The PDK used here is ASAP7 with modified .lib files: the timing, capacitance and power values were changed, while the .lef, .gds and wire RC files are unchanged. All results below are for the modified .lib, and differ from what the original PDK gives.

### src/rtl/phase_sequencer_pkg.sv
// Shared constants and types for the CPU run/stop phase sequencer.
// Phase 0 is idle; phases 1..PH_LAST make up one instruction.
package phase_sequencer_pkg;

    localparam logic [2:0] PH_IDLE = 3'd0;
    localparam logic [2:0] PH_LAST = 3'd5;
    localparam int         PC_W    = 16;

    typedef enum logic [0:0] {
        SEQ_IDLE   = 1'b0,
        SEQ_ACTIVE = 1'b1
    } seq_state_t;

endpackage

### src/rtl/phase_sequencer_if.sv
// Control/debug bundle between the phase sequencer (slave) and the core/board (master).
interface phase_sequencer_if #(
    parameter int CNT_W = 16
);
    import phase_sequencer_pkg::*;

    logic             exec;
    logic             step_mode;
    logic             hlt;
    logic             stall;
    logic [PC_W-1:0]  pc;
    logic             bp_en;
    logic [PC_W-1:0]  bp_addr;
    logic [2:0]       phase;
    logic             executing;
    logic             halted;
    logic             bp_hit;
    logic             instr_done;
    logic [CNT_W-1:0] instr_count;

    modport master (
        output exec, step_mode, hlt, stall, pc, bp_en, bp_addr,
        input  phase, executing, halted, bp_hit, instr_done, instr_count
    );

    modport slave (
        input  exec, step_mode, hlt, stall, pc, bp_en, bp_addr,
        output phase, executing, halted, bp_hit, instr_done, instr_count
    );

endinterface

### src/rtl/phase_sequencer_btn_debounce.sv
// EXEC button conditioning: 2-FF synchroniser, debounce and press (falling-edge) pulse.
// A level change is accepted only after DEB_CYCLES consecutive samples disagree with it.
module btn_debounce #(
    parameter int DEB_CYCLES = 50000
) (
    input  logic clk,
    input  logic rst,
    input  logic btn,
    output logic press
);

    localparam int             CW      = $clog2(DEB_CYCLES + 1);
    localparam logic [CW-1:0]  CNT_MAX = CW'(DEB_CYCLES - 1);

    logic          sync1_r;
    logic          sync2_r;
    logic          stable_r;
    logic [CW-1:0] cnt_r;
    logic          press_r;

    // Synchronise, debounce and emit a single pulse when the accepted level falls.
    always_ff @(posedge clk or negedge rst) begin
        if (!rst) begin
            sync1_r  <= 1'b1;
            sync2_r  <= 1'b1;
            stable_r <= 1'b1;
            cnt_r    <= '0;
            press_r  <= 1'b0;
        end else begin
            sync1_r <= btn;
            sync2_r <= sync1_r;
            press_r <= 1'b0;
            if (sync2_r == stable_r) begin
                cnt_r <= '0;
            end else if (cnt_r == CNT_MAX) begin
                stable_r <= sync2_r;
                cnt_r    <= '0;
                press_r  <= ~sync2_r;
            end else begin
                cnt_r <= cnt_r + {{(CW-1){1'b0}}, 1'b1};
            end
        end
    end

    assign press = press_r;

endmodule

### src/rtl/phase_sequencer.sv
// Run/stop controller and instruction phase sequencer for the 16-bit multi-cycle core,
// with single-step, breakpoint and retired-instruction counter for board debug.
module phase_sequencer
    import phase_sequencer_pkg::*;
#(
    parameter int NPHASE     = int'(PH_LAST),
    parameter int DEB_CYCLES = 50000,
    parameter int CNT_W      = 16
) (
    input  logic               clk,
    input  logic               rst,
    phase_sequencer_if.slave   bus
);

    localparam logic [2:0] LAST = 3'(NPHASE);

    seq_state_t       state_r;
    logic [2:0]       phase_r;
    logic             stop_req_r;
    logic             halt_seen_r;
    logic             halted_r;
    logic             bp_hit_r;
    logic             instr_done_r;
    logic [CNT_W-1:0] instr_count_r;

    logic press_s;
    logic stop_now_s;
    logic halt_now_s;
    logic bp_match_s;

    btn_debounce #(
        .DEB_CYCLES (DEB_CYCLES)
    ) u_btn (
        .clk   (clk),
        .rst   (rst),
        .btn   (bus.exec),
        .press (press_s)
    );

    // Stop/halt requests including this cycle's events, so a press or HLT in the
    // last phase still applies to the instruction that is retiring.
    always_comb begin
        stop_now_s = stop_req_r | press_s | bus.hlt;
        halt_now_s = halt_seen_r | bus.hlt;
        bp_match_s = bus.bp_en & (bus.pc == bus.bp_addr);
    end

    // Sequencer FSM: phase count, sticky stop causes and retired-instruction counter.
    always_ff @(posedge clk or negedge rst) begin
        if (!rst) begin
            state_r       <= SEQ_IDLE;
            phase_r       <= PH_IDLE;
            stop_req_r    <= 1'b0;
            halt_seen_r   <= 1'b0;
            halted_r      <= 1'b0;
            bp_hit_r      <= 1'b0;
            instr_done_r  <= 1'b0;
            instr_count_r <= '0;
        end else begin
            instr_done_r <= 1'b0;
            case (state_r)
                SEQ_IDLE: begin
                    if (press_s) begin
                        state_r     <= SEQ_ACTIVE;
                        phase_r     <= 3'd1;
                        halted_r    <= 1'b0;
                        bp_hit_r    <= 1'b0;
                        stop_req_r  <= bus.step_mode;
                        halt_seen_r <= 1'b0;
                    end else begin
                        phase_r <= PH_IDLE;
                    end
                end
                SEQ_ACTIVE: begin
                    if (bus.stall) begin
                        stop_req_r  <= stop_now_s;
                        halt_seen_r <= halt_now_s;
                    end else if (phase_r != LAST) begin
                        phase_r     <= phase_r + 3'd1;
                        stop_req_r  <= stop_now_s;
                        halt_seen_r <= halt_now_s;
                    end else begin
                        // Instruction boundary: retire, then decide whether to continue.
                        instr_done_r  <= 1'b1;
                        instr_count_r <= instr_count_r + {{(CNT_W-1){1'b0}}, 1'b1};
                        stop_req_r    <= 1'b0;
                        halt_seen_r   <= 1'b0;
                        if (halt_now_s) begin
                            state_r  <= SEQ_IDLE;
                            phase_r  <= PH_IDLE;
                            halted_r <= 1'b1;
                        end else if (bp_match_s) begin
                            state_r  <= SEQ_IDLE;
                            phase_r  <= PH_IDLE;
                            bp_hit_r <= 1'b1;
                        end else if (stop_now_s) begin
                            state_r <= SEQ_IDLE;
                            phase_r <= PH_IDLE;
                        end else begin
                            phase_r <= 3'd1;
                        end
                    end
                end
                default: begin
                    state_r <= SEQ_IDLE;
                    phase_r <= PH_IDLE;
                end
            endcase
        end
    end

    assign bus.phase       = phase_r;
    assign bus.executing   = (phase_r != PH_IDLE);
    assign bus.halted      = halted_r;
    assign bus.bp_hit      = bp_hit_r;
    assign bus.instr_done  = instr_done_r;
    assign bus.instr_count = instr_count_r;

endmodule

### src/flat_wrapper.sv
// flat-port wrapper written by rule: the top's interface ports become plain ports
module phase_sequencer_flat import phase_sequencer_pkg::*;
#(
    parameter int NPHASE     = int'(PH_LAST),
    parameter int DEB_CYCLES = 50000,
    parameter int CNT_W      = 16
)
  (clk, rst, bus_exec, bus_step_mode, bus_hlt, bus_stall, bus_pc, bus_bp_en, bus_bp_addr, bus_phase, bus_executing, bus_halted, bus_bp_hit, bus_instr_done, bus_instr_count);
  phase_sequencer_if #(.CNT_W(CNT_W)) bus_i ();
  input  logic clk;
  input  logic rst;
  input wire logic [$bits(bus_i.exec)-1:0] bus_exec;
  input wire logic [$bits(bus_i.step_mode)-1:0] bus_step_mode;
  input wire logic [$bits(bus_i.hlt)-1:0] bus_hlt;
  input wire logic [$bits(bus_i.stall)-1:0] bus_stall;
  input wire logic [$bits(bus_i.pc)-1:0] bus_pc;
  input wire logic [$bits(bus_i.bp_en)-1:0] bus_bp_en;
  input wire logic [$bits(bus_i.bp_addr)-1:0] bus_bp_addr;
  output wire logic [$bits(bus_i.phase)-1:0] bus_phase;
  output wire logic [$bits(bus_i.executing)-1:0] bus_executing;
  output wire logic [$bits(bus_i.halted)-1:0] bus_halted;
  output wire logic [$bits(bus_i.bp_hit)-1:0] bus_bp_hit;
  output wire logic [$bits(bus_i.instr_done)-1:0] bus_instr_done;
  output wire logic [$bits(bus_i.instr_count)-1:0] bus_instr_count;
  assign bus_i.exec = bus_exec;
  assign bus_i.step_mode = bus_step_mode;
  assign bus_i.hlt = bus_hlt;
  assign bus_i.stall = bus_stall;
  assign bus_i.pc = bus_pc;
  assign bus_i.bp_en = bus_bp_en;
  assign bus_i.bp_addr = bus_bp_addr;
  assign bus_phase = bus_i.phase;
  assign bus_executing = bus_i.executing;
  assign bus_halted = bus_i.halted;
  assign bus_bp_hit = bus_i.bp_hit;
  assign bus_instr_done = bus_i.instr_done;
  assign bus_instr_count = bus_i.instr_count;
  phase_sequencer #(.NPHASE(NPHASE), .DEB_CYCLES(DEB_CYCLES), .CNT_W(CNT_W)) u_core (.clk(clk), .rst(rst), .bus(bus_i));
endmodule
### config.mk
export PLATFORM = asap7
export DESIGN_NAME = phase_sequencer_flat
export DESIGN_NICKNAME = d
export VERILOG_FILES = /design/src/rtl/phase_sequencer_pkg.sv /design/src/rtl/phase_sequencer_if.sv /design/src/rtl/phase_sequencer_btn_debounce.sv /design/src/rtl/phase_sequencer.sv /design/src/flat_wrapper.sv
export SDC_FILE = /design/constraint.sdc
export NUM_CORES = 1
export LEC_CHECK = 0
export BUFFER_PORTS_ARGS = -buffer_cell BUFx2_ASAP7_75t_R
export CAP_MARGIN = 20
export CORE_MARGIN = 1
export CORE_UTILIZATION = 59
export CORNER = TC
export DETAILED_ROUTE_END_ITERATION = 16
export HOLD_SLACK_MARGIN = 5.0
export PLACE_DENSITY_LB_ADDON = 0.12
export SLEW_MARGIN = 20
export SYNTH_ARGS = -nofsm -noshare
export SYNTH_HDL_FRONTEND = slang
export SYNTH_SLANG_ARGS = --single-unit
export TC_NLDM_LIB_FILES = /design/modified/asap7sc7p5t_AO_RVT_TT_nldm_211120.lib /design/modified/asap7sc7p5t_INVBUF_RVT_TT_nldm_220122.lib /design/modified/asap7sc7p5t_OA_RVT_TT_nldm_211120.lib /design/modified/asap7sc7p5t_SIMPLE_RVT_TT_nldm_211120.lib /design/modified/asap7sc7p5t_SEQ_RVT_TT_nldm_220123.lib
### constraint.sdc
# times in ps, capacitances in fF
create_clock -name clk -period 670 [get_ports clk]
set_input_delay 201 -clock clk [delete_from_list [all_inputs] [get_ports clk]]
set_output_delay 201 -clock clk [all_outputs]
set_load 1 [all_outputs]
### asap7_excerpts/config.mk
# From asap7/config.mk (excerpt)
# A value set with ?= is a default, which the design's own settings replace.
export DONT_USE_CELLS          = *x1p*_ASAP7* *xp*_ASAP7*
export DONT_USE_CELLS          += SDF* ICG*
export IO_PLACER_H             ?= M4
export IO_PLACER_V             ?= M5
export MIN_ROUTING_LAYER       ?= M2
export MIN_CLK_ROUTING_LAYER   ?= M4
export MAX_ROUTING_LAYER       ?= M7
### asap7_excerpts/tech.lef
# From asap7/lef/asap7_tech_1x_201209.lef (excerpt)
LAYER M2
  TYPE ROUTING ;
  DIRECTION HORIZONTAL ;
  WIDTH 0.018 ;
  PITCH 0.045 0.036 ;
END M2
LAYER M3
  TYPE ROUTING ;
  DIRECTION VERTICAL ;
  PITCH 0.036 ;
  WIDTH 0.018 ;
END M3
LAYER M4
  TYPE ROUTING ;
  DIRECTION HORIZONTAL ;
  PITCH 0.048 ;
  WIDTH 0.024 ;
END M4
LAYER M5
  TYPE ROUTING ;
  DIRECTION VERTICAL ;
  PITCH 0.048 ;
  WIDTH 0.024 ;
END M5
LAYER M6
  TYPE ROUTING ;
  DIRECTION HORIZONTAL ;
  PITCH 0.064 ;
  WIDTH 0.032 ;
END M6
LAYER M7
  TYPE ROUTING ;
  DIRECTION VERTICAL ;
  PITCH 0.064 ;
  WIDTH 0.032 ;
  TYPE ROUTING ;
  DIRECTION VERTICAL ;
END M7
# From asap7/lef/asap7sc7p5t_28_R_1x_220121a.lef (excerpt)
SITE asap7sc7p5t
  CLASS CORE ;
  SIZE 0.054 BY 0.270 ;
END asap7sc7p5t
### asap7_excerpts/setRC.tcl
# From asap7/setRC.tcl (excerpt)
# Resistance in kohm and capacitance in fF, per um of wire. Final timing uses extracted values instead.
set_layer_rc -layer M2 -resistance 4.62311E-02 -capacitance 1.84542E-01
set_layer_rc -layer M3 -resistance 3.63251E-02 -capacitance 1.53955E-01
set_layer_rc -layer M4 -resistance 2.03083E-02 -capacitance 1.89434E-01
set_layer_rc -layer M5 -resistance 1.93005E-02 -capacitance 1.71593E-01
set_layer_rc -layer M6 -resistance 1.18619E-02 -capacitance 1.76146E-01
set_layer_rc -layer M7 -resistance 1.25311E-02 -capacitance 1.47030E-01
set_wire_rc -signal -resistance 3.23151E-02 -capacitance 1.73323E-01
set_wire_rc -clock -resistance 5.13971E-02 -capacitance 1.44549E-01
### asap7_excerpts/modified/cells.lib
/* modified .lib (not the original values) */
/* An excerpt, not the whole library; the values are the modified ones that the flow read. It holds,
   for a selection of cell families, the type with the most total area after synthesis (run 1). Some
   cells of the worst setup path after synthesis (run 1) are included. Some of that path's arcs have
   their delay table, with only the index points near the path's slews and loads. Of an arc's
   conditions, only those that set its delay on the path are kept. Further tables are examples, with
   their first few index points only. Units and nominal conditions, the same in each file, are given
   once. Everything else is left out. */
/* /design/modified/asap7sc7p5t_AO_RVT_TT_nldm_211120.lib (modified) */
library (asap7sc7p5t_AO_RVT_TT_nldm_211120) {
  delay_model : table_lookup;
  capacitive_load_unit (1,ff);
  leakage_power_unit : "1pW";
  time_unit : "1ps";
  voltage_unit : "1V";
  input_threshold_pct_fall : 50;
  input_threshold_pct_rise : 50;
  nom_voltage : 0.7;
  output_threshold_pct_fall : 50;
  output_threshold_pct_rise : 50;
  slew_lower_threshold_pct_fall : 10;
  slew_lower_threshold_pct_rise : 10;
  slew_upper_threshold_pct_fall : 90;
  slew_upper_threshold_pct_rise : 90;
  lu_table_template (delay_template_7x7_x1) {
    variable_1 : input_net_transition;
    variable_2 : total_output_net_capacitance;
  }
  cell (AO21x1_ASAP7_75t_R) {
    area : 0.08748;
    leakage_power () {
      value : 133.466;
    }
    pin (Y) {
      direction : output;
      function : "(A1 * A2) + (B)";
      timing () {
        related_pin : "A1";
        timing_sense : positive_unate;
        timing_type : combinational;
        cell_rise (delay_template_7x7_x1) {
          index_1 ("5, 10");
          index_2 ("0.72, 1.44, 2.88");
          values ( \
            "17.3334, 20.7354, 26.9174", \
            "18.4851, 21.8855, 28.0618" \
          );
        }
      }
    }
    pin (A1) {
      direction : input;
      capacitance : 0.494862;
    }
    pin (A2) {
      direction : input;
      capacitance : 0.507318;
    }
    pin (B) {
      direction : input;
      capacitance : 0.507956;
    }
  }
}
/* /design/modified/asap7sc7p5t_INVBUF_RVT_TT_nldm_220122.lib (modified) */
library (asap7sc7p5t_INVBUF_RVT_TT_nldm_211120) {
  lu_table_template (delay_template_7x7_x1) {
    variable_1 : input_net_transition;
    variable_2 : total_output_net_capacitance;
  }
  power_lut_template (power_template_7x7_x1) {
    variable_1 : input_transition_time;
    variable_2 : total_output_net_capacitance;
  }
  cell (BUFx2_ASAP7_75t_R) {
    area : 0.0729;
    leakage_power () {
      value : 94.1339;
    }
    pin (Y) {
      direction : output;
      function : "A";
      timing () {
        related_pin : "A";
        timing_sense : positive_unate;
        timing_type : combinational;
        cell_rise (delay_template_7x7_x1) {
          index_1 ("5, 10, 20");
          index_2 ("1.44, 2.88");
          values ( \
            "13.8827, 16.6007", \
            "15.3399, 18.0009", \
            "17.9882, 20.6672" \
          );
        }
      }
    }
    pin (A) {
      direction : input;
      capacitance : 0.475508;
    }
  }
  cell (INVx1_ASAP7_75t_R) {
    area : 0.04374;
    leakage_power () {
      value : 28.6489;
    }
    pin (Y) {
      direction : output;
      function : "!A";
      timing () {
        related_pin : "A";
        timing_sense : negative_unate;
        timing_type : combinational;
        cell_rise (delay_template_7x7_x1) {
          index_1 ("5, 10");
          index_2 ("0.72, 1.44");
          values ( \
            "5.52572, 7.873", \
            "6.95949, 9.29272" \
          );
        }
      }
      internal_power () {
        related_pin : "A";
        rise_power (power_template_7x7_x1) {
          index_1 ("5, 10, 20");
          index_2 ("0.72, 1.44, 2.88");
          values ( \
            "0.144675, 0.148461, 0.151018", \
            "0.138322, 0.141893, 0.142987", \
            "0.136094, 0.138352, 0.142839" \
          );
        }
      }
    }
    pin (A) {
      direction : input;
      capacitance : 0.471145;
    }
  }
}
/* /design/modified/asap7sc7p5t_OA_RVT_TT_nldm_211120.lib (modified) */
library (asap7sc7p5t_OA_RVT_TT_nldm_211120) {
  lu_table_template (delay_template_7x7_x1) {
    variable_1 : input_net_transition;
    variable_2 : total_output_net_capacitance;
  }
  cell (OAI21x1_ASAP7_75t_R) {
    area : 0.11664;
    leakage_power () {
      value : 114.87;
    }
    pin (Y) {
      direction : output;
      function : "(!A1 * !A2) + (!B)";
      timing () {
        related_pin : "A1";
        timing_sense : negative_unate;
        timing_type : combinational;
        cell_rise (delay_template_7x7_x1) {
          index_1 ("5, 10");
          index_2 ("0.72, 1.44, 2.88");
          values ( \
            "11.5714, 14.7632, 21.0977", \
            "13.2704, 16.4942, 22.8687" \
          );
        }
      }
    }
    pin (A1) {
      direction : input;
      capacitance : 0.845424;
    }
    pin (A2) {
      direction : input;
      capacitance : 0.723898;
    }
    pin (B) {
      direction : input;
      capacitance : 0.950524;
    }
  }
}
/* /design/modified/asap7sc7p5t_SIMPLE_RVT_TT_nldm_211120.lib (modified) */
library (asap7sc7p5t_SIMPLE_RVT_TT_nldm_211120) {
  lu_table_template (delay_template_7x7_x1) {
    variable_1 : input_net_transition;
    variable_2 : total_output_net_capacitance;
  }
  power_lut_template (power_template_7x7_x1) {
    variable_1 : input_transition_time;
    variable_2 : total_output_net_capacitance;
  }
  cell (AND3x1_ASAP7_75t_R) {
    area : 0.08748;
    leakage_power () {
      value : 61.4636;
    }
    pin (Y) {
      direction : output;
      function : "(A * B * C)";
      timing () {
        related_pin : "A";
        timing_sense : positive_unate;
        timing_type : combinational;
        cell_rise (delay_template_7x7_x1) {
          index_1 ("5, 10");
          index_2 ("0.72, 1.44, 2.88");
          values ( \
            "26.5029, 31.0796, 38.9066", \
            "28.0708, 32.7047, 40.4418" \
          );
        }
      }
    }
    pin (A) {
      direction : input;
      capacitance : 0.589755;
    }
    pin (B) {
      direction : input;
      capacitance : 0.553015;
    }
    pin (C) {
      direction : input;
      capacitance : 0.55229;
    }
  }
  cell (NAND2x1_ASAP7_75t_R) {
    area : 0.08748;
    leakage_power () {
      value : 96.7096;
    }
    pin (Y) {
      direction : output;
      function : "(!A) + (!B)";
      timing () {
        related_pin : "A";
        timing_sense : negative_unate;
        timing_type : combinational;
        cell_rise (delay_template_7x7_x1) {
          index_1 ("5, 10, 20");
          index_2 ("0.72, 1.44");
          values ( \
            "9.23562, 11.8738", \
            "10.7623, 13.4871", \
            "14.0181, 16.6915" \
          );
        }
      }
    }
    pin (A) {
      direction : input;
      capacitance : 0.782245;
    }
    pin (B) {
      direction : input;
      capacitance : 0.782361;
    }
  }
  cell (NOR2x1_ASAP7_75t_R) {
    area : 0.08748;
    leakage_power () {
      value : 65.6502;
    }
    pin (Y) {
      direction : output;
      function : "(!A * !B)";
      timing () {
        related_pin : "A";
        timing_sense : negative_unate;
        timing_type : combinational;
        cell_rise (delay_template_7x7_x1) {
          index_1 ("5, 10");
          index_2 ("0.72, 1.44, 2.88");
          values ( \
            "12.06, 15.7057, 22.8878", \
            "14.0138, 17.6883, 24.9077" \
          );
        }
      }
    }
    pin (A) {
      direction : input;
      capacitance : 0.851156;
    }
    pin (B) {
      direction : input;
      capacitance : 0.864603;
    }
  }
  cell (OR2x2_ASAP7_75t_R) {
    area : 0.08748;
    pin (Y) {
      direction : output;
      function : "(A) + (B)";
      timing () {
        related_pin : "A";
        timing_sense : positive_unate;
        timing_type : combinational;
        cell_fall (delay_template_7x7_x1) {
          index_1 ("5, 10");
          index_2 ("1.44, 2.88");
          values ( \
            "20.2639, 23.2512", \
            "21.4599, 24.4383" \
          );
        }
      }
    }
    pin (A) {
      direction : input;
      capacitance : 0.491515;
    }
    pin (B) {
      direction : input;
      capacitance : 0.505141;
    }
  }
  cell (OR4x1_ASAP7_75t_R) {
    area : 0.10206;
    leakage_power () {
      value : 48.8548;
    }
    pin (Y) {
      direction : output;
      function : "(A) + (B) + (C) + (D)";
      timing () {
        related_pin : "D";
        timing_sense : positive_unate;
        timing_type : combinational;
        cell_fall (delay_template_7x7_x1) {
          index_1 ("10, 20, 40, 80");
          index_2 ("1.44, 2.88, 5.76");
          values ( \
            "36.3162, 42.0564, 51.6719", \
            "37.9564, 43.696, 53.3054", \
            "40.9147, 46.6252, 56.2317", \
            "45.2857, 51.2226, 60.986" \
          );
        }
      }
    }
    pin (A) {
      direction : input;
      capacitance : 0.57829;
    }
    pin (B) {
      direction : input;
      capacitance : 0.535299;
    }
    pin (C) {
      direction : input;
      capacitance : 0.531344;
    }
    pin (D) {
      direction : input;
      capacitance : 0.550215;
    }
  }
  cell (OR5x1_ASAP7_75t_R) {
    area : 0.11664;
    pin (Y) {
      direction : output;
      function : "(A) + (B) + (C) + (D) + (E)";
      timing () {
        related_pin : "C";
        timing_sense : positive_unate;
        timing_type : combinational;
        cell_fall (delay_template_7x7_x1) {
          index_1 ("10, 20, 40");
          index_2 ("2.88, 5.76");
          values ( \
            "48.6544, 58.9826", \
            "50.4397, 60.7562", \
            "53.7996, 64.1219" \
          );
        }
      }
      timing () {
        related_pin : "E";
        timing_sense : positive_unate;
        timing_type : combinational;
        cell_fall (delay_template_7x7_x1) {
          index_1 ("10, 20, 40, 80");
          index_2 ("1.44, 2.88");
          values ( \
            "44.4144, 50.7531", \
            "46.0586, 52.3921", \
            "48.8811, 55.2057", \
            "53.1713, 59.5841" \
          );
        }
      }
    }
    pin (A) {
      direction : input;
      capacitance : 0.501161;
    }
    pin (B) {
      direction : input;
      capacitance : 0.455577;
    }
    pin (C) {
      direction : input;
      capacitance : 0.453966;
    }
    pin (D) {
      direction : input;
      capacitance : 0.454577;
    }
    pin (E) {
      direction : input;
      capacitance : 0.490766;
    }
  }
  cell (TIEHIx1_ASAP7_75t_R) {
    area : 0.04374;
    leakage_power () {
      value : 0.73654;
    }
    pin (H) {
      direction : output;
      function : "1";
    }
  }
  cell (XNOR2x1_ASAP7_75t_R) {
    area : 0.17496;
    pin (Y) {
      direction : output;
      function : "(A * B) + (!A * !B)";
      timing () {
        related_pin : "B";
        timing_sense : negative_unate;
        timing_type : combinational;
        when : "!A";
        cell_rise (delay_template_7x7_x1) {
          index_1 ("10, 20, 40");
          index_2 ("0.72, 1.44, 2.88");
          values ( \
            "13.9184, 17.4582, 24.3516", \
            "16.9076, 20.6894, 27.5797", \
            "21.2302, 25.7219, 33.6714" \
          );
        }
      }
    }
    pin (A) {
      direction : input;
      capacitance : 1.06369;
    }
    pin (B) {
      direction : input;
      capacitance : 1.06144;
    }
  }
  cell (XNOR2x2_ASAP7_75t_R) {
    area : 0.16038;
    leakage_power () {
      value : 137.191;
    }
    pin (Y) {
      direction : output;
      function : "(A * B) + (!A * !B)";
      internal_power () {
        related_pin : "B";
        when : "!A";
        rise_power (power_template_7x7_x1) {
          index_1 ("5, 10");
          index_2 ("1.44, 2.88");
          values ( \
            "0.597423, 0.606985", \
            "0.592593, 0.601759" \
          );
        }
      }
    }
    pin (A) {
      direction : input;
      capacitance : 0.680859;
    }
    pin (B) {
      direction : input;
      capacitance : 0.658244;
    }
  }
}
/* /design/modified/asap7sc7p5t_SEQ_RVT_TT_nldm_220123.lib (modified) */
library (asap7sc7p5t_SEQ_RVT_TT_nldm_220123) {
  lu_table_template (delay_template_7x7) {
    variable_1 : input_net_transition;
    variable_2 : total_output_net_capacitance;
  }
  power_lut_template (passive_power_template_7x1) {
    variable_1 : input_transition_time;
  }
  cell (DFFASRHQNx1_ASAP7_75t_R) {
    area : 0.37908;
    leakage_power () {
      value : 265.471;
    }
    pin (QN) {
      direction : output;
      function : "IQN";
      timing () {
        related_pin : "CLK";
        timing_sense : non_unate;
        timing_type : rising_edge;
        cell_rise (delay_template_7x7) {
          index_1 ("5, 10, 20");
          index_2 ("0.72, 1.44");
          values ( \
            "39.4902, 43.4839", \
            "40.8182, 44.8106", \
            "43.4019, 47.4076" \
          );
        }
      }
    }
    pin (CLK) {
      direction : input;
      capacitance : 0.328658;
      internal_power () {
        when : "(!D * !RESETN * !SETN * !QN)";
        rise_power (passive_power_template_7x1) {
          index_1 ("5, 10, 20");
          values ( \
            "0.229632, 0.227133, 0.222936" \
          );
        }
      }
    }
    pin (D) {
      direction : input;
      capacitance : 0.398792;
    }
    pin (RESETN) {
      direction : input;
      capacitance : 0.525251;
    }
    pin (SETN) {
      direction : input;
      capacitance : 0.766409;
    }
    ff (IQN,IQNN) {
      clear : "!SETN";
      clocked_on : "CLK";
      next_state : "!D";
      preset : "!RESETN";
    }
  }
}
The following results are with the modified .lib, not the original.
# Cells and area after synthesis (run 1), for the excerpt's cell types
# synth_cells_by_type
cell,count,area_um2
DFFASRHQNx1,45,17.059
XNOR2x2,19,3.047
INVx1,42,1.837
AND3x1,18,1.575
NAND2x1,14,1.225
OR4x1,10,1.021
OAI21x1,6,0.700
OR5x1,6,0.700
XNOR2x1,4,0.700
AO21x1,6,0.525
OR2x2,6,0.525
NOR2x1,5,0.437
BUFx2,5,0.364
TIEHIx1,1,0.044
other types (14),47,5.147
all cells,234,34.905

# Worst setup path after synthesis (run 1), arc by arc
# Ideal clock, no wire load.
# synth_path_start
kind,input to register
port_arrival_ps,201.0
# synth_path_arcs
cell,pins,edges,input_slew_ps,fanout,output_load_fF,cell_delay_ps,out_arrival_ps
OR2x2,A to Y,fall to fall,0.0,4,1.91,20.0,221.0
OR5x1,C to Y,fall to fall,11.5,5,2.97,49.2,270.3
OR4x1,D to Y,fall to fall,28.0,6,4.26,49.5,319.8
OR5x1,E to Y,fall to fall,32.7,2,1.53,48.3,368.0
XNOR2x1,B to Y,fall to rise,19.4,1,0.40,15.1,383.1
# synth_capture
t_arrival_ps,383.1
required_time_ps,650.7
setup_slack_ps,267.6

The following results are with the modified .lib, not the original.
==> results.toml, run 1 <==
[run_status]
status = "completed"

[drt]
via_per_inst = 6.03
m4_length_um = 46
firstDrtPassIters = 3
drc = 0
m3_length_um = 275
vias = 2393
drtIter0Drc = 76
wire_per_inst_um = 1.42
totalWireLength_um = 565
antenna_left = 0
wl_m2_um = 213

[placed_design]
globalplace.congestion = 0.553
placedInstanceArea_um2 = 42.4
io_buffers = 61
hpwl_um = 446

[timing]
timing.final.hold_violations = 0
min_period_ps = 387
tightest_slew_ps = 121
slew-limit-headroom = 0.622
tns_ps = 0
maxSlewViolCount = 0
finClkSkew_ps = 5.00
setup_violations = 0
period_share = 0.578
rsz0062_at_grt = "false"
max_freq_mhz = 2580

[final_layout]
syn2layout_area_growth_pct = 23.2
utilization = 0.747
nFillCells = 315
drive_above_1_share = 0.343
antennaDiodeCount = 0
num-nets-final = 379
fin_area_um2 = 43.0

[power]
ir_drop_uv = 1160
p_leak_nw = 20.5
power_density_mw_per_mm2 = 3540

[setup_path]
critPathSlowestCell = "OR4x1"
cp_slowest_stage_delay_ps = 54
worstSetupPathType = "input port to flip-flop"
path_depth = 6
crit_family = "simple AND/OR/NAND/NOR gates"
endpoint_kind = "flip-flop"
path_cells = "BUFx2 > OR2x2 > OR5x1 > OR4x1 > OR5x1 > AND2x2"
critical_path_arrival_ps = 426
crit_buf_inv = 1
cp_common_cell = "OR5x1"
start_kind = "input port"
ff2ff_path_depth = 5
cp_data_required_time_ps = 708
crit_fanout = 6

[die]
die_w_um = 9.69
core_area_um2 = 57.6
rows = 28
start_util = 0.606
top_level_ports = 62
die_h_um = 9.69
dieArea_um2 = 93.9

[synthesis]
synth_warnings = 1
synthDistinctLibCells = 28
synth-simple-area-share = 0.232
synthXorXnorAreaFrac = 0.121
ys_ff_latch = 45
synth-compound-area-share = 0.0894
synthAdderAreaFrac = 0
syn_area_um2 = 34.9
synthTopCellsByArea = "DFFASRHQNx1 (49%), XNOR2x2 (8.7%), INVx1 (5.3%)"
synth_largest_area_cell = "DFFASRHQNx1"
synth_top_area_frac = 0.489
synth_comb_area_leader = "simple AND/OR/NAND/NOR gates"
synth-seq-area-share = 0.489
yosysMostFrequentCell = "DFFASRHQNx1"
avgSynthCellArea_um2 = 0.149
synthArstFlopShare = 1.00
netlist_instances = 234
synth_commonest_cells = "DFFASRHQNx1 (45), INVx1 (42), XNOR2x2 (19), AND3x1 (18), NAND2x1 (14)"
synth_flop_cell = "DFFASRHQNx1"

[grt]
track_usage = 0.0777
grt_pass1_wl_um = 986
grt_pass1_vias = 2374
grt_overflow_total = 0
grt_max_degree = 46

[clocking]
cts_setup_buffers = 0
clock_path_buffers = 2
path_clk_slew_ps = 25
clock_latency_ps = 42
post_cts_resized = 0
cts_buffers = 5
root_buffer = "BUFx2"
cts_max_level = 2
cts_tree = "done"
cts_hold_buf = 0
clock-sinks = 45

[min_path]
hold_depth = 1
min_path_type = "flip-flop to flip-flop"

[flow_run]
drv_cap = 0
-- flip-flops by register name, summed over array words and instances, names as in the netlist --
register                flops
u_core.u_btn.stable_r       1
u_core.bus.halted           1
u_core.state_r              1
u_core.u_btn.cnt_r         16
u_core.halt_seen_r          1
u_core.u_btn.press          1
u_core.bus.phase            3
u_core.bus.instr_count     16
u_core.bus.instr_done       1
u_core.u_btn.sync1_r        1
u_core.u_btn.sync2_r        1
u_core.bus.bp_hit           1
u_core.stop_req_r           1
-- logic make-up (layout without fill, tap and decap cells) --
group	count (synthesis)	in the layout
AND/OR/NAND/NOR	87	87
buffers and inverters	48	111
flip-flops	45	45
AO/OA/AOI/OAI	27	27
XOR/XNOR	26	26
other	1	45
-- through the flow --
step / setup slack [ps] / instances / power [mW] / hold WS, ps
floorplan: 268 / 278 / 0.107 / 34.0
CTS: 286 / 397 / 0.153 / 33.9
finish: 283 / 397 / 0.152 / 33.5
detailed placement: 240 / 389 / 0.119 / 34.9
global placement: 244 / 389 / 0.118 / 34.5
global route: 283 / 397 / 0.159 / 34.6
-- power breakdown --
group / switching, mW / total (mW) / internal (mW)
clock network: 0.0215 / 0.0347 / 0.0133
logic: 0.0187 / 0.0523 / 0.0335
registers: 0.00840 / 0.0652 / 0.0568
-- cell type report --
class	instances	area, um2	area share
inverters	42	1.84	0.0427
flip-flops and latches	45	17.1	0.397
well taps	56	1.63	0.0380
clock inverters	3	0.248	0.00576
repair buffers	61	4.45	0.103
tie cells	45	1.97	0.0458
clock buffers	5	0.365	0.00847
multi-input cells	140	15.5	0.359
-- cells in the final DEF (no fill, tap or decap) --
master / n
OR2x2: 6
AO22x1: 1
XOR2x2: 3
AND2x2: 11
INVx1: 42
NOR2x1: 5
XNOR2x2: 19
OA21x2: 5
AOI221x1: 1
INVx3: 2
AO32x1: 1
OA222x2: 1
AND3x1: 18
AOI22x1: 2
AO21x1: 6
NAND2x1: 14
AND4x1: 7
OR5x1: 6
OR3x1: 9
INVx5: 1
BUFx2: 66
AOI21x1: 1
OA211x2: 3
NOR3x1: 1
OR4x1: 10
TIEHIx1: 45
XNOR2x1: 4
DFFASRHQNx1: 45
OAI21x1: 6
-- per-layer routing --
metal	track usage	share of wire
M2	0.165	0.38
M3	0.151	0.49
M4	0.0321	0.081
M5	0.0347	0.053
M6	0	0
M7	0	0
-- worst paths after layout --
path	startpoint	endpoint	slack, ps
setup reg to reg	u_core.u_btn.cnt_r[0]	u_core.u_btn.cnt_r[15]	381
min in group asynchronous	rst	u_core.bus.instr_count[9]	179
setup / recovery	bus_stall	u_core.bus.instr_count[12]	283
hold reg to reg	u_core.u_btn.sync1_r	u_core.u_btn.sync2_r	34
max in group asynchronous	rst	u_core.u_btn.sync1_r	436
hold / removal	u_core.u_btn.sync1_r	u_core.u_btn.sync2_r	34
No activity file was read; power rests on OpenSTA's default activity.
==> run 2: changes to the inputs <==
Settings changed: CORE_UTILIZATION 59 to 55.
Clock period 670 ps to 370 ps, I/O delays scaled along.
The following results are with the modified .lib, not the original.
==> run 2 against run 1 <==
Core utilization decreased by 5.7 points; power increased by 76%; worst setup slack got worse by 210 ps; clock skew decreased by 0.61 ps; cell count unchanged; die area increased by 5.8%.
==> results.toml, run 2 (synthesis gave the netlist of run 1 again) <==
[run_status]
status = "completed"

[timing]
slew-limit-headroom = 0.618
min_period_ps = 297
max_freq_mhz = 3370
finClkSkew_ps = 4.39
timing.final.hold_violations = 0
maxSlewViolCount = 0
setup_violations = 0
tns_ps = 0
period_share = 0.803
tightest_slew_ps = 122
rsz0062_at_grt = "false"

[clocking]
clock_latency_ps = 40
clock_path_buffers = 2
cts_max_level = 2
cts_hold_buf = 0
path_clk_slew_ps = 22
root_buffer = "BUFx2"
cts_buffers = 5
post_cts_resized = 0
clock-sinks = 45
cts_setup_buffers = 0
cts_tree = "done"

[drt]
totalWireLength_um = 580
firstDrtPassIters = 4
drtIter0Drc = 33
vias = 2397
drc = 0
wire_per_inst_um = 1.46
antenna_left = 0
via_per_inst = 6.04

[power]
power_density_mw_per_mm2 = 6240
p_leak_nw = 20.4
power_mw = 0.268
ir_drop_uv = 1710

[setup_path]
cp_slowest_stage_delay_ps = 52
critical_path_arrival_ps = 333
crit_family = "simple AND/OR/NAND/NOR gates"
start_kind = "input port"
worstSetupPathType = "input port to flip-flop"
endpoint_kind = "flip-flop"
path_cells = "BUFx2 > OR2x2 > OR5x1 > OR4x1 > OR5x1 > AND2x2"
critPathSlowestCell = "OR4x1"
cp_common_cell = "OR5x1"
cp_data_required_time_ps = 406
crit_fanout = 6
crit_buf_inv = 1

[flow_run]
drv_cap = 0

[die]
top_level_ports = 62
start_util = 0.562
die_w_um = 9.97
core_area_um2 = 62.2
rows = 29
die_h_um = 9.97
dieArea_um2 = 99.3

[final_layout]
final_common_cell = "BUFx2"
antennaDiodeCount = 0
utilization = 0.690
syn2layout_area_growth_pct = 22.8
num-nets-final = 379
drive_above_1_share = 0.339
most-common-layout-cells = "BUFx2 (66), DFFASRHQNx1 (45), TIEHIx1 (45), INVx1 (42), XNOR2x2 (19)"
fin_area_um2 = 42.9

[min_path]
min_path_type = "flip-flop to flip-flop"

[placed_design]
placedInstanceArea_um2 = 42.5
io_buffers = 61
globalplace.congestion = 0.541
hpwl_um = 461

[grt]
track_usage = 0.0752
grt_pass1_vias = 2404
grt_pass1_wl_um = 982
grt_overflow_total = 0
grt_max_degree = 46
[run 2: changes by cell type in the layout (fill, tap and decap cells not counted)]
cell	previous run	this run
INVx3	2	0
INVx2	0	1
INVx5	1	0
[run 2: layout make-up]
cell class	instances	area, um2
fillers	362	19.3
flip-flops and latches	45	17.1
multi-input cells	140	15.5
repair buffers	61	4.45
tie cells	45	1.97
inverters	42	1.84
well taps	58	1.69
clock buffers	5	0.365
clock inverters	1	0.0583
[run 2: metrics by stage]
step / worst slack [ps] / hold slack [ps] / instances
3_5_place_dp: 32.0 / 34.6 / 391
2_1_floorplan: 57.6 / 34.0 / 278
5_1_grt: 71.9 / 34.2 / 397
4_1_cts: 75.8 / 33.9 / 397
6_report: 73.0 / 33.7 / 397
3_3_place_gp: 33.3 / 34.4 / 391
[run 2: metal layers]
metal  global-route usage  up-vias  routed length [um]
M1                      -      932                   -
M2                  0.149     1287                 201
M3                  0.154      136                 286
M4                 0.0259       42                  51
M5                 0.0411        0                  42
M6                      0        0                   0
M7                      0        -                   0
[run 2: path summary, 6_finish.rpt]
kind                                       startpoint                    endpoint  slack, ps  cells past startpoint
max in group asynchronous                         rst        u_core.u_btn.sync1_r        224                      1
worst min register to register   u_core.u_btn.sync1_r        u_core.u_btn.sync2_r         34                      1
min in group asynchronous                         rst  u_core.bus.instr_count[15]         91                      1
worst max register to register  u_core.u_btn.cnt_r[0]      u_core.u_btn.cnt_r[15]         83                      5
worst min-delay path             u_core.u_btn.sync1_r        u_core.u_btn.sync2_r         34                      1
worst max-delay path                        bus_stall  u_core.bus.instr_count[12]         73                      6
[run 2: where the power goes]
part           internal [mW]  switching, mW  leakage, nW
combinational         0.0607         0.0341         13.4
clock                 0.0204         0.0340        0.264
sequential             0.103         0.0155         6.74
total                  0.184         0.0836         20.4
[run 2: worst reg2reg max path, stage delays in order, from the launching register on]
cell and delay, ps:
DFFASRHQNx1 61, OR5x1 60, OR5x1 59, OR5x1 50, XNOR2x1 27, AND2x2 24
==> run 3: changes to the inputs <==
Settings changed: ABC_AREA set to 1, CORE_UTILIZATION 55 to 51.
Clock period 370 ps to 270 ps, I/O delays scaled along.
The following results are with the modified .lib, not the original.
==> run 3 against run 2 <==
Clock skew is 0.38 ps higher; die area is 29% higher; via count is 22% higher; largest power group is now combinational logic.
==> results.toml, run 3 <==
[run_status]
status = "completed"

[drt]
via_per_inst = 5.56
drtIter0Drc = 63
drc = 0
vias = 2916
totalWireLength_um = 681
wl_m2_um = 254
m4_length_um = 76
wire_per_inst_um = 1.30
antenna_left = 0
firstDrtPassIters = 3
m3_length_um = 329

[synthesis]
synthDistinctLibCells = 29
synth_flop_cell = "DFFASRHQNx1"
synth_warnings = 1
avgSynthCellArea_um2 = 0.128
synth-seq-area-share = 0.387
synth_commonest_cells = "INVx1 (81), NAND2x1 (62), DFFASRHQNx1 (45), NOR2x1 (20), OR3x1 (20)"
synthArstFlopShare = 1.00
ys_ff_latch = 45
synth_largest_area_cell = "DFFASRHQNx1"
yosysMostFrequentCell = "INVx1"
synth_top_area_frac = 0.387
syn_area_um2 = 44.1
netlist_instances = 345
synthTopCellsByArea = "DFFASRHQNx1 (39%), NAND2x1 (12%), INVx1 (8.0%)"

[die]
start_util = 0.520
top_level_ports = 62
dieArea_um2 = 128
die_h_um = 11.3
core_area_um2 = 84.8
die_w_um = 11.3
rows = 34

[final_layout]
num-nets-final = 494
final_common_cell = "INVx1"
drive_above_1_share = 0.265
final_cells = 524
fin_area_um2 = 52.9
utilization = 0.624
nFillCells = 499
syn2layout_area_growth_pct = 19.9
antennaDiodeCount = 0
most-common-layout-cells = "INVx1 (82), BUFx2 (66), NAND2x1 (62), DFFASRHQNx1 (45), TIEHIx1 (45)"

[clocking]
post_cts_resized = 0
path_clk_slew_ps = 27
clock_latency_ps = 41
cts_max_level = 2
cts_tree = "done"
cts_setup_buffers = 0
cts_hold_buf = 0
root_buffer = "BUFx2"
clock-sinks = 45
clock_path_buffers = 2
cts_buffers = 5

[min_path]
min_path_type = "flip-flop to flip-flop"

[power]
ir_drop_uv = 4540
switching_share = 0.365
internal_power_mw = 0.391
p_leak_nw = 27.8
pwr-share-seq = 0.369
switching_power_mw = 0.225
combinationalPowerShare = 0.484
power_frac_clock = 0.147
power_density_mw_per_mm2 = 11600

[timing]
period_share = 0.897
rsz0062_at_grt = "false"
slew-limit-headroom = 0.739
finClkSkew_ps = 4.77
maxSlewViolCount = 0
tightest_slew_ps = 83.7
min_period_ps = 242
tns_ps = 0
timing.final.hold_violations = 0
max_freq_mhz = 4130
setup_violations = 0

[setup_path]
critPathSlowestCell = "DFFASRHQNx1"
crit_fanout = 6
cp_slowest_stage_delay_ps = 59
start_kind = "flip-flop"
cp_common_cell = "NOR2x2"
critical_path_arrival_ps = 272
crit_family = "simple AND/OR/NAND/NOR gates"
path_cells = "NOR2x2 > NAND3x2 > NOR2x2 > NAND2x2 > NOR2x2 > NAND2x1 > INVx2 > NAND2x2 > NAND2x2 > NOR2x2"
cp_data_required_time_ps = 300
crit_buf_inv = 1
worstSetupPathType = "flip-flop to flip-flop"
endpoint_kind = "flip-flop"

[placed_design]
placedInstanceArea_um2 = 52.3
hpwl_um = 568
globalplace.congestion = 0.541
io_buffers = 61
placedCellCount = 516

[grt]
grt_overflow_total = 0
grt_pass1_wl_um = 1210
grt_pass1_vias = 2888
track_usage = 0.0717
grt_max_degree = 29

[flow_run]
drv_cap = 0
## run 3: routing by layer
layer | vias up | share of wire | track usage
M1 | 1201 | - | -
M2 | 1543 | 0.37 | 0.157
M3 | 145 | 0.48 | 0.142
M4 | 27 | 0.11 | 0.0387
M5 | 0 | 0.029 | 0.0158
M6 | 0 | 0 | 0
M7 | - | 0 | 0
## run 3: metrics by stage
step	setup WS [ps]	power, mW	hold WS, ps
after CTS	26.6	0.622	33.8
after global placement	30.1	0.528	34.9
after floorplan	44.2	0.451	34.0
after global routing	14.8	0.646	34.3
after detailed placement	26.7	0.532	34.7
final	27.8	0.616	33.8
## run 3: final timing paths
kind	from	end	slack (ps)	cells past startpoint
setup / recovery	u_core.u_btn.cnt_r[0]	u_core.u_btn.cnt_r[11]	28	10
hold / removal	u_core.u_btn.sync1_r	u_core.u_btn.sync2_r	34	1
setup reg to reg	u_core.u_btn.cnt_r[0]	u_core.u_btn.cnt_r[11]	28	10
hold reg to reg	u_core.u_btn.sync1_r	u_core.u_btn.sync2_r	34	1
max in group asynchronous	rst	u_core.bus.instr_count[0]	164	2
min in group asynchronous	rst	u_core.bus.instr_count[10]	50	1
## run 3: power groups by stage
stage	Combinational, mW	Sequential, mW	Clock (mW)
floorplan	0.227	0.224	0
global placement	0.297	0.232	0
detailed placement	0.300	0.232	0
CTS	0.301	0.228	0.0930
global route	0.317	0.232	0.0974
finish	0.298	0.227	0.0903
## run 3: cell type report
type / count / area [um2] / share of cell area
multi-input cells: 206 / 22.6 / 0.427
well taps: 68 / 1.98 / 0.0375
repair buffers: 64 / 4.71 / 0.0891
clock buffers: 6 / 0.481 / 0.00910
flip-flops and latches: 45 / 17.1 / 0.323
clock inverters: 2 / 0.117 / 0.00221
tie cells: 45 / 1.97 / 0.0372
inverters: 88 / 3.98 / 0.0753
## run 3: logic make-up (layout without fill, tap and decap cells)
family	count (synthesis)	count (layout)	share of synthesized area
xor+xnor	21	21	0.0780
flops	45	45	0.387
buf+inv	93	160	0.100
other cells	1	45	0.000992
simple gates	150	150	0.349
compound gates	35	35	0.0853
